### src/rtl/mod5_seq_monitor.sv
// Sequence monitor for an upstream mod-MOD counter. Locks onto a correctly
// incrementing count, reports wraps while locked, and records the first
// sequencing error (skip, illegal value or stall) until cleared.
module mod5_seq_monitor #(
  parameter int unsigned MOD    = 5,
  parameter int unsigned WRAP_W = 8,
  parameter int unsigned LOCK_N = 2
) (
  input  logic              clk,
  input  logic              rst,
  input  logic [2:0]        count_in,
  input  logic              count_vld,
  input  logic              clr,
  output logic              locked,
  output logic              wrap_pulse,
  output logic [WRAP_W-1:0] wrap_cnt,
  output logic              err,
  output logic [1:0]        err_code
);

  localparam int unsigned StreakW = (LOCK_N < 2) ? 1 : $clog2(LOCK_N + 1);
  localparam logic [StreakW-1:0] LockTgt = StreakW'(LOCK_N);
  localparam logic [2:0]         Last    = 3'(MOD - 1);
  localparam logic [WRAP_W-1:0]  WrapMax = '1;

  localparam logic [1:0] CodeNone    = 2'b00;
  localparam logic [1:0] CodeSkip    = 2'b01;
  localparam logic [1:0] CodeIllegal = 2'b10;
  localparam logic [1:0] CodeStall   = 2'b11;

  typedef enum logic [1:0] {StUnlocked, StLocked, StError} state_e;

  state_e              state_q;
  logic [2:0]          prev_q;
  logic                seeded_q;
  logic [StreakW-1:0]  streak_q;
  logic                locked_q;
  logic                wrap_pulse_q;
  logic [WRAP_W-1:0]   wrap_cnt_q;
  logic                err_q;
  logic [1:0]          err_code_q;

  logic [2:0]          expected;
  logic                illegal;
  logic [StreakW-1:0]  streak_inc;

  // Next legal count after prev, and sample legality.
  always_comb begin
    expected   = (prev_q == Last) ? 3'd0 : prev_q + 3'd1;
    illegal    = (32'(count_in) >= MOD);
    streak_inc = streak_q + 1'b1;
  end

  // Monitor FSM; all outputs registered alongside the state.
  always_ff @(posedge clk or negedge rst) begin
    if (!rst) begin
      state_q      <= StUnlocked;
      prev_q       <= '0;
      seeded_q     <= 1'b0;
      streak_q     <= '0;
      locked_q     <= 1'b0;
      wrap_pulse_q <= 1'b0;
      wrap_cnt_q   <= '0;
      err_q        <= 1'b0;
      err_code_q   <= CodeNone;
    end else begin
      wrap_pulse_q <= 1'b0;
      if (clr) begin
        state_q    <= StUnlocked;
        seeded_q   <= 1'b0;
        streak_q   <= '0;
        locked_q   <= 1'b0;
        wrap_cnt_q <= '0;
        err_q      <= 1'b0;
        err_code_q <= CodeNone;
      end else if (count_vld && (state_q != StError) && illegal) begin
        state_q    <= StError;
        locked_q   <= 1'b0;
        err_q      <= 1'b1;
        err_code_q <= CodeIllegal;
      end else if (count_vld) begin
        case (state_q)
          StUnlocked: begin
            prev_q <= count_in;
            if (!seeded_q) begin
              // First sample after reset/clr only establishes the reference.
              seeded_q <= 1'b1;
              streak_q <= '0;
            end else if (count_in == expected) begin
              if (streak_inc >= LockTgt) begin
                state_q  <= StLocked;
                locked_q <= 1'b1;
                streak_q <= '0;
              end else begin
                streak_q <= streak_inc;
              end
            end else begin
              streak_q <= '0;
            end
          end
          StLocked: begin
            if (count_in == prev_q) begin
              state_q    <= StError;
              locked_q   <= 1'b0;
              err_q      <= 1'b1;
              err_code_q <= CodeStall;
            end else if (count_in == expected) begin
              prev_q <= count_in;
              if ((prev_q == Last) && (count_in == 3'd0)) begin
                wrap_pulse_q <= 1'b1;
                if (wrap_cnt_q != WrapMax) begin
                  wrap_cnt_q <= wrap_cnt_q + 1'b1;
                end
              end
            end else begin
              state_q    <= StError;
              locked_q   <= 1'b0;
              err_q      <= 1'b1;
              err_code_q <= CodeSkip;
            end
          end
          StError: begin
            // Samples are ignored until clr.
          end
          default: begin
            state_q  <= StUnlocked;
            locked_q <= 1'b0;
          end
        endcase
      end
    end
  end

  assign locked     = locked_q;
  assign wrap_pulse = wrap_pulse_q;
  assign wrap_cnt   = wrap_cnt_q;
  assign err        = err_q;
  assign err_code   = err_code_q;

endmodule

### config.mk
export PLATFORM = asap7
export DESIGN_NAME = mod5_seq_monitor
export DESIGN_NICKNAME = d
export VERILOG_FILES = /design/src/rtl/mod5_seq_monitor.sv
export SDC_FILE = /design/constraint.sdc
export NUM_CORES = 1
export LEC_CHECK = 0
export ABC_AREA = 1
export ABC_CLOCK_PERIOD_IN_PS = 410
export BUFFER_PORTS_ARGS = -buffer_cell BUFx3_ASAP7_75t_R
export CORE_ASPECT_RATIO = 0.5
export CORE_MARGIN = 1.2
export CORE_UTILIZATION = 60
export CORNER = TC
export CTS_BUF_LIST = BUFx4_ASAP7_75t_R
export CTS_CLUSTER_SIZE = 10
export DETAILED_ROUTE_END_ITERATION = 16
export PLACE_DENSITY_LB_ADDON = 0.05
export SYNTH_ARGS = -nofsm -noshare
export SYNTH_HDL_FRONTEND = slang
export SYNTH_SLANG_ARGS = --single-unit
### constraint.sdc
# times in ps, capacitances in fF
create_clock -name clk -period 410 [get_ports clk]
set_input_delay 82 -clock clk [delete_from_list [all_inputs] [get_ports clk]]
set_output_delay 82 -clock clk [all_outputs]
set_load 1 [all_outputs]
==> impl_metrics.json, run 1 <==
{
  "status": "finished, final reports clean",
  "setup_viol": 0,
  "yosysTopAreaCell": "DFFASRHQNx1",
  "synth_comb_area_leader": "simple AND/OR/NAND/NOR gates",
  "clk_latency_ps": 52,
  "layout-drive-gt1-share": 0.284,
  "ys_top_cells_by_area": "DFFASRHQNx1 36%, NAND2x1 7.8%, OAI21x1 7.5%, NOR2x1 5.6%, INVx1 5.0%",
  "crit_required_ps": 446,
  "finalHoldViolCount": 0,
  "die_w_um": 10.6,
  "endpoint_kind": "flip-flop",
  "netlist_area_sq_um": 20.2,
  "synth_adder_area_share": 0,
  "cts-buffers-inserted": 3,
  "io_buffers": 19,
  "worst_pin_slew_ps": 99.3,
  "p_sw_frac": 0.443,
  "drt_wl_total_um": 319,
  "yosys.area_share.simple": 0.284,
  "max_freq_mhz": 3340,
  "dp_hpwl_um": 260,
  "antenna_left": 0,
  "h-tree-depth": 1,
  "via_per_inst": 6.18,
  "cp_cell_sequence": "NOR2x2 -> XOR2x1 -> XOR2x1 -> NAND2x1 -> OA21x2 -> NAND2x2 -> NAND2x2",
  "drc": 0,
  "grt_pass1_wl_um": 560,
  "rows": 14,
  "syn_inst": 153,
  "power.internal_w": 0.000121,
  "critPathKind": "flip-flop to flip-flop",
  "area_delta_synth_final_pct": 15.4,
  "fin_tns_setup_ps": 0,
  "grt_max_degree": 20,
  "ir_drop_mv": 2.54,
  "yosys_warnings": 1,
  "place.gp.congestion": 0.564,
  "vias": 1348,
  "ys_seq_area_frac": 0.356,
  "synth_xor_area_frac": 0.0815,
  "fin_skew_ps": 2.80,
  "async_flop_share": 1.00,
  "drt-initial-drc-count": 46,
  "grt_overflow_total": 0,
  "start_util": 0.656,
  "slew_headroom": 0.690,
  "power.switching_w": 0.0000963,
  "p_clk_frac": 0.148,
  "wl_per_cell_um": 1.46,
  "avgSynthCellArea_sq_um": 0.132,
  "cts_tree": "built",
  "cp_slowest_cell": "DFFASRHQNx1",
  "p_leak_nw": 16.6,
  "p_per_area_nw_per_um2": 9310,
  "die_h_um": 6.51,
  "fin_crit_ps": 299,
  "core-area_sq_um": 30.8,
  "p_comb_frac": 0.515,
  "grt_pass1_vias": 1306,
  "cts_buffer_depth": 2,
  "slowest_delay_ps": 100,
  "arrival_ps": 336,
  "cts_num_sinks": 19,
  "fin_nets": 198,
  "slew_viol_final": 0,
  "postCtsResizedCells": 0,
  "hold_path_class": "input port to asynchronous set/reset pin",
  "clkTransAtPathRegs_ps": 23,
  "drv_cap": 0,
  "synth-compound-area-share": 0.186,
  "cts-root-buf": "BUFx4",
  "place_ws_ps": 104,
  "die_area_sq_um": 69.0,
  "first_pass_iters": 4,
  "antenna_cells": 0,
  "cts_setup_buffers": 0,
  "yosysUniqueCellTypes": 28,
  "fin_ws_ps": 111,
  "crit_path_max_fanout": 8,
  "rsz0062_at_grt": "no",
  "synth_top_area_frac": 0.356,
  "grtUsageTotal": 0.0619,
  "period_share": 0.730,
  "synth_seq_cells": 19,
  "setup.worst_path.start_class": "flip-flop",
  "synth-main-ff-cell": "DFFASRHQNx1",
  "hold_buffers": 0,
  "num_io_pins": 20,
  "seq_power_share": 0.337
}
==> synth_stat cells (3+ instances only) <==
cell	count
INVx1	23
DFFASRHQNx1	19
NAND2x1	18
NOR2x1	13
OAI21x1	13
AOI21x1	7
AO21x1	6
OA21x2	6
AND2x2	5
AND3x1	5
XOR2x2	5
INVx2	4
NAND2x2	4
BUFx6f	3
NAND3x1	3
XOR2x1	3
==> layout make-up <==
class / instances / area, sq um
clock inverters: 1 / 0.0583
tie cells: 19 / 0.831
multi-input cells: 101 / 11.2
fillers: 181 / 7.48
flip-flops and latches: 19 / 7.20
repair buffers: 19 / 1.66
inverters: 28 / 1.31
clock buffers: 3 / 0.306
well taps: 28 / 0.816
==> critical path, delay by kind of cell, from the launching register on <==
family          cells  cell delay [ps]
compound gates      1               39
xor+xnor            2               65
flops               1              100
simple gates        4               77
==> state kept, by name, summed over array words and instances (netlist names) <==
name        count
locked          1
state_q         1
err             1
wrap_cnt        8
err_code        2
streak_q        1
prev_q          3
wrap_pulse      1
seeded_q        1
==> through the flow <==
step / std cells / hold slack [ps] / util / total power (W) / instance area (sq um)
4_1_cts: 218 / 27.1 / 0.757 / 0.000218 / 23.3
3_3_place_gp: 214 / 56.1 / 0.746 / 0.000185 / 23.0
5_1_grt: 218 / 26.9 / 0.757 / 0.000226 / 23.3
3_5_place_dp: 214 / 57.7 / 0.746 / 0.000186 / 23.0
6_report: 218 / 25.0 / 0.757 / 0.000217 / 23.3
2_1_floorplan: 171 / 54.8 / - / 0.000174 / 21.0
==> power by group through the flow <==
stage / clock [W] / sequential (W) / combinational [W]
6_report: 0.0000321 / 0.0000731 / 0.000112
5_1_grt: 0.0000339 / 0.0000743 / 0.000118
4_1_cts: 0.0000325 / 0.0000731 / 0.000112
3_5_place_dp: 0 / 0.0000742 / 0.000112
3_3_place_gp: 0 / 0.0000741 / 0.000110
2_1_floorplan: 0 / 0.0000678 / 0.000107
==> final timing paths <==
kind | cells past startpoint | to | start | slack (ps)
max | 7 | state_q[1] | prev_q[0] | 111
min | 1 | wrap_cnt[4] | rst | 25
max reg2reg | 7 | state_q[1] | prev_q[0] | 111
min reg2reg | 1 | err | err | 57
max in group asynchronous | 1 | prev_q[2] | rst | 363
min in group clk | 2 | wrap_cnt[7] | clr | 51
==> layout by cell type, fill, tap and decap left out, types with 6 or more instances in the layout <==
master       count
NAND2x1         18
OAI21x1         13
NOR2x1          13
OA21x2           6
AOI21x1          7
DFFASRHQNx1     19
BUFx3           19
INVx1           23
TIEHIx1         19
AO21x1           6
==> kinds of logic (layout without fill, tap and decap cells) <==
kind of cell | Yosys count | in the layout
buffers and inverters | 32 | 51
AOI/OAI and AO/OA | 34 | 34
xor gates and xnor gates | 10 | 10
DFF | 19 | 19
other | 1 | 19
and+or+nand+nor | 57 | 57
==> routing by layer <==
metal / vias up / GRT usage / part of all wire / wire (um)
M1: 529 / - / - / -
M2: 747 / 0.136 / 0.38 / 120
M3: 61 / 0.124 / 0.49 / 157
M4: 11 / 0.0253 / 0.094 / 30
M5: 0 / 0.0158 / 0.031 / 10
M6: 0 / 0 / 0 / 0
M7: - / 0 / 0 / 0
Power figures use the tool's default switching activity.
==> run 2, diff against run 1 <==
--- a/config.mk
+++ b/config.mk
@@ -6,11 +6,11 @@
 export NUM_CORES = 1
 export LEC_CHECK = 0
 export ABC_AREA = 1
-export ABC_CLOCK_PERIOD_IN_PS = 410
+export ABC_CLOCK_PERIOD_IN_PS = 262
 export BUFFER_PORTS_ARGS = -buffer_cell BUFx3_ASAP7_75t_R
 export CORE_ASPECT_RATIO = 0.5
 export CORE_MARGIN = 1.2
-export CORE_UTILIZATION = 60
+export CORE_UTILIZATION = 54
 export CORNER = TC
 export CTS_BUF_LIST = BUFx4_ASAP7_75t_R
 export CTS_CLUSTER_SIZE = 10
==> constraint.sdc (replaced) <==
# times in ps, capacitances in fF
create_clock -name clk -period 262 [get_ports clk]
set_input_delay 52.4 -clock clk [delete_from_list [all_inputs] [get_ports clk]]
set_output_delay 52.4 -clock clk [all_outputs]
set_load 1 [all_outputs]
==> impl_metrics.json, run 2 (synthesis gave the netlist of run 1 again) <==
{
  "die_h_um": 6.73,
  "grtUsageTotal": 0.0653,
  "violations": "negative setup slack",
  "crit_required_ps": 298,
  "die_area_sq_um": 74.4,
  "num_io_pins": 20,
  "place.gp.congestion": 0.517,
  "area_delta_synth_final_pct": 31.3,
  "p_per_area_nw_per_um2": 15200,
  "max_freq_mhz": 3710,
  "layout-drive-gt1-share": 0.405,
  "timing.rr.end": "locked",
  "via_per_inst": 5.76,
  "drt-initial-drc-count": 23,
  "wl_per_cell_um": 1.41,
  "critPathKind": "flip-flop to flip-flop",
  "clkTransAtPathRegs_ps": 23,
  "cts_num_sinks": 19,
  "place_ws_ps": -9.73,
  "fin_ws_ps": -7.22,
  "fin_tns_setup_ps": -22.9,
  "worst_pin_slew_ps": 59.2,
  "core-area_sq_um": 34.8,
  "fin_skew_ps": 2.58,
  "h-tree-depth": 1,
  "reg2regPathDepth": 9,
  "critPathLaunch": "prev_q[1]",
  "placed_cells": 246,
  "final_cells": 252,
  "crit_path_max_fanout": 3,
  "cts-buffers-inserted": 3,
  "setup.worst_path.start_class": "flip-flop",
  "final_common_cell": "BUFx3",
  "ir_drop_mv": 4.10,
  "antenna_left": 0,
  "grt_max_degree": 20,
  "antenna_cells": 0,
  "vias": 1452,
  "largest_register_ffs": 8,
  "finalHoldViolCount": 0,
  "cts_tree": "built",
  "rr_startpoint": "prev_q[1]",
  "fin_crit_ps": 269,
  "layout_common_cells": "48 x BUFx3, 22 x INVx1, 19 x DFFASRHQNx1, 19 x TIEHIx1, 16 x NAND2x1",
  "fin_nets": 230,
  "start_util": 0.582,
  "hold_slack_ps": 13.2,
  "hold_path_class": "input port to asynchronous set/reset pin",
  "grt_pass1_vias": 1447,
  "slew_headroom": 0.815,
  "arrival_ps": 305,
  "period_share": 1.03,
  "slew_viol_final": 0,
  "grt_overflow_total": 0,
  "cts_buffer_depth": 2,
  "cts-root-buf": "BUFx4",
  "grt_pass1_wl_um": 628,
  "dp_hpwl_um": 291,
  "drv_cap": 0,
  "reg2reg_slack_ps": -7,
  "p_total_w": 0.000404,
  "nFillCells": 194,
  "setup_viol": 5,
  "p_leak_nw": 21.5,
  "status": "finished with violations",
  "die_w_um": 11.1,
  "drt_wl_total_um": 355,
  "drc": 0,
  "rows": 15,
  "io_buffers": 19,
  "clk_latency_ps": 52,
  "endpoint_kind": "flip-flop",
  "first_pass_iters": 2,
  "rsz0062_at_grt": "yes"
}
[run 2: cell count changes in the layout (fill, tap and decap cells not counted), moves of 2 or more]
cell | before | now
BUFx3 | 19 | 48
BUFx6f | 0 | 2
NAND2x1 | 18 | 16
NAND2x2 | 4 | 6
[run 2: worst max-delay path: stages, from the launching register on]
cell and delay (ps):
DFFASRHQNx1 64, BUFx3 28, NOR2x2 11, XOR2x1 26, BUFx3 22, XNOR2x2 35
NOR3x1 16, OAI21x1 14, AND2x2 22, NOR2x1 11
[run 2: where the power goes]
group | internal, W | total, W | switching (W)
combinational | 0.000131 | 0.000254 | 0.000123
clock | 0.0000218 | 0.0000511 | 0.0000293
sequential | 0.0000842 | 0.0000986 | 0.0000143
total | 0.000237 | 0.000404 | 0.000166
[run 2: per-stage QoR]
| step | util | area, sq um |
|---|---|---|
| finish | 0.764 | 26.6 |
| CTS | 0.759 | 26.4 |
| floorplan | - | 21.2 |
| detailed placement | 0.746 | 26.0 |
| global placement | 0.746 | 26.0 |
| global route | 0.764 | 26.6 |
[run 2: how the worst max path moves through the flow]
stage                       endpoint  slack, ps  cells past startpoint
after floorplan                  err        -18                      8
after global placement           err         -4                      8
after detailed placement         err        -10                      8
after CTS                 state_q[1]         -7                      9
after global routing          locked        -16                      9
final                         locked         -7                      9
[run 2: final cells by class]
class / instances / area (sq um) / area share
sequential: 19 / 7.20 / 0.271
tap: 30 / 0.875 / 0.0329
clock inverter: 1 / 0.0583 / 0.00220
timing repair buffer: 51 / 4.56 / 0.172
clock buffer: 3 / 0.306 / 0.0115
multi-input combinational: 101 / 11.4 / 0.429
inverter: 28 / 1.33 / 0.0500
tie: 19 / 0.831 / 0.0313
[run 2: routing by layer]
metal,part of all wire,global-route usage,up-vias,routed length [um]
M1,-,-,592,-
M2,0.38,0.135,784,135
M3,0.52,0.146,67,184
M4,0.079,0.0194,9,28
M5,0.020,0.0145,0,7
M6,0,0,0,0
M7,0,0,-,0
[run 2: what timing repair did]
action,CTS,global route
endpoints found under the hold margin,19,0
setup buffers,0,1
endpoints found under the setup margin,5,9
pin swaps,10,2
hold buffers,1,0
resized for setup,0,2
==> run 3, diff against run 2 <==
--- a/config.mk
+++ b/config.mk
@@ -16,6 +16,7 @@
 export CTS_CLUSTER_SIZE = 10
 export DETAILED_ROUTE_END_ITERATION = 16
 export PLACE_DENSITY_LB_ADDON = 0.05
+export SKIP_LAST_GASP = 1
 export SYNTH_ARGS = -nofsm -noshare
 export SYNTH_HDL_FRONTEND = slang
 export SYNTH_SLANG_ARGS = --single-unit
==> impl_metrics.json, run 3 (synthesis gave the netlist of run 1 again) <==
{
  "status": "finished with violations",
  "violations": "negative setup slack",
  "drv_cap": 0,
  "max_freq_mhz": 3720,
  "drc": 0,
  "crit_path_max_fanout": 3,
  "critPathKind": "flip-flop to flip-flop",
  "arrival_ps": 305,
  "grt_pass1_wl_um": 628,
  "wl_m3_um": 184,
  "io_buffers": 19,
  "rows": 15,
  "antenna_cells": 0,
  "setup.worst_path.start_class": "flip-flop",
  "crit_required_ps": 298,
  "timing.rr.end": "locked",
  "core-area_sq_um": 34.8,
  "placed_cells": 246,
  "slew_viol_final": 0,
  "hold_path_class": "input port to asynchronous set/reset pin",
  "wl_per_cell_um": 1.41,
  "cts_tree": "built",
  "die_area_sq_um": 74.4,
  "area_delta_synth_final_pct": 31.3,
  "grtUsageTotal": 0.0653,
  "setup_viol": 5,
  "grt_pass1_vias": 1447,
  "p_leak_nw": 21.5,
  "cts-buffers-inserted": 3,
  "layout-drive-gt1-share": 0.405,
  "rr_startpoint": "prev_q[1]",
  "drt-initial-drc-count": 19,
  "placed_cell_area_sq_um": 26.0,
  "num_io_pins": 20,
  "fin_ws_ps": -6.99,
  "fin_area_sq_um": 26.6,
  "rsz0062_at_grt": "yes",
  "finalHoldViolCount": 0,
  "start_util": 0.582,
  "cts-root-buf": "BUFx4",
  "place.gp.congestion": 0.517,
  "largest_register_ffs": 8,
  "layout_common_cells": "48 x BUFx3, 22 x INVx1, 19 x DFFASRHQNx1, 19 x TIEHIx1, 16 x NAND2x1",
  "final_cells": 252,
  "m2_length_um": 135,
  "dp_hpwl_um": 291,
  "cts_num_sinks": 19,
  "via_per_inst": 5.78,
  "ir_drop_mv": 4.10,
  "grt_max_degree": 20,
  "drt_wl_total_um": 356,
  "dr_wl_m4_um": 28,
  "period_share": 1.03,
  "cts_buffer_depth": 2,
  "endpoint_kind": "flip-flop",
  "fin_nets": 230,
  "first_pass_iters": 2,
  "fin_crit_ps": 269,
  "nFillCells": 194,
  "slew_headroom": 0.815,
  "worst_pin_slew_ps": 59.2,
  "final_common_cell": "BUFx3",
  "vias": 1456,
  "grt_overflow_total": 0,
  "clkTransAtPathRegs_ps": 23,
  "h-tree-depth": 1,
  "hold_slack_ps": 13.2,
  "p_per_area_nw_per_um2": 15200,
  "reg2reg_slack_ps": -7,
  "fin_skew_ps": 2.58,
  "die_h_um": 6.73,
  "die_w_um": 11.1,
  "reg2regPathDepth": 9,
  "clk_latency_ps": 52,
  "antenna_left": 0
}
run 3: cell counts in the layout (fill, tap and decap cells not counted):
No cell type changed its count.
run 3: per-stage QoR:
stage	worst slack [ps]	total power [W]	util	TNS, ps
finish	-6.99	0.000404	0.764	-22.6
global route	-16.1	0.000422	0.764	-77.0
CTS	-7.10	0.000398	0.759	-22.7
detailed placement	-9.73	0.000347	0.746	-36.3
global placement	-3.73	0.000343	0.746	-8.22
floorplan	-18.0	0.000275	-	-73.1
run 3: final cells by class:
class                      instances  area [sq um]  share of cell area
tap                               30         0.875              0.0329
sequential                        19          7.20               0.271
timing repair buffer              51          4.56               0.172
clock inverter                     1        0.0583             0.00220
clock buffer                       3         0.306              0.0115
tie                               19         0.831              0.0313
multi-input combinational        101          11.4               0.429
inverter                          28          1.33              0.0500
run 3: how the worst max path moves through the flow:
stage | from | endpoint | slack (ps) | cells after the start
6_report | prev_q[1] | locked | -7 | 9
3_3_place_gp | prev_q[1] | err | -4 | 8
5_1_grt | prev_q[1] | locked | -16 | 9
3_5_place_dp | prev_q[1] | err | -10 | 8
2_1_floorplan | prev_q[1] | err | -18 | 8
4_1_cts | prev_q[1] | state_q[1] | -7 | 9
run 3: timing repair:
action / in CTS / in global routing
hold buffers: 1 / 0
resized for setup: 0 / 2
setup buffers: 0 / 1
pin swaps: 10 / 1
hold endpoints to repair: 19 / 0
endpoints found under the setup margin: 5 / 9
run 3: power breakdown:
part           leakage [nW]  internal, W  switching (W)
clock network         0.409    0.0000218      0.0000293
logic                  18.1     0.000131       0.000123
registers              2.90    0.0000842      0.0000143
total                  21.5     0.000237       0.000167
run 3: critical path, cell delays in order, from the launching register on:
cell and delay, ps:
DFFASRHQNx1 64, BUFx3 28, NOR2x2 11, XOR2x1 26, BUFx3 22, XNOR2x2 35
NOR3x1 16, OAI21x1 14, AND2x2 22, NOR2x1 11
run 3: routing by layer:
layer | part of all wire | global-route usage | vias to the layer above
M1 | - | - | 592
M2 | 0.38 | 0.135 | 788
M3 | 0.52 | 0.146 | 67
M4 | 0.079 | 0.0194 | 9
M5 | 0.020 | 0.0145 | 0
M6 | 0 | 0 | 0
M7 | 0 | 0 | -
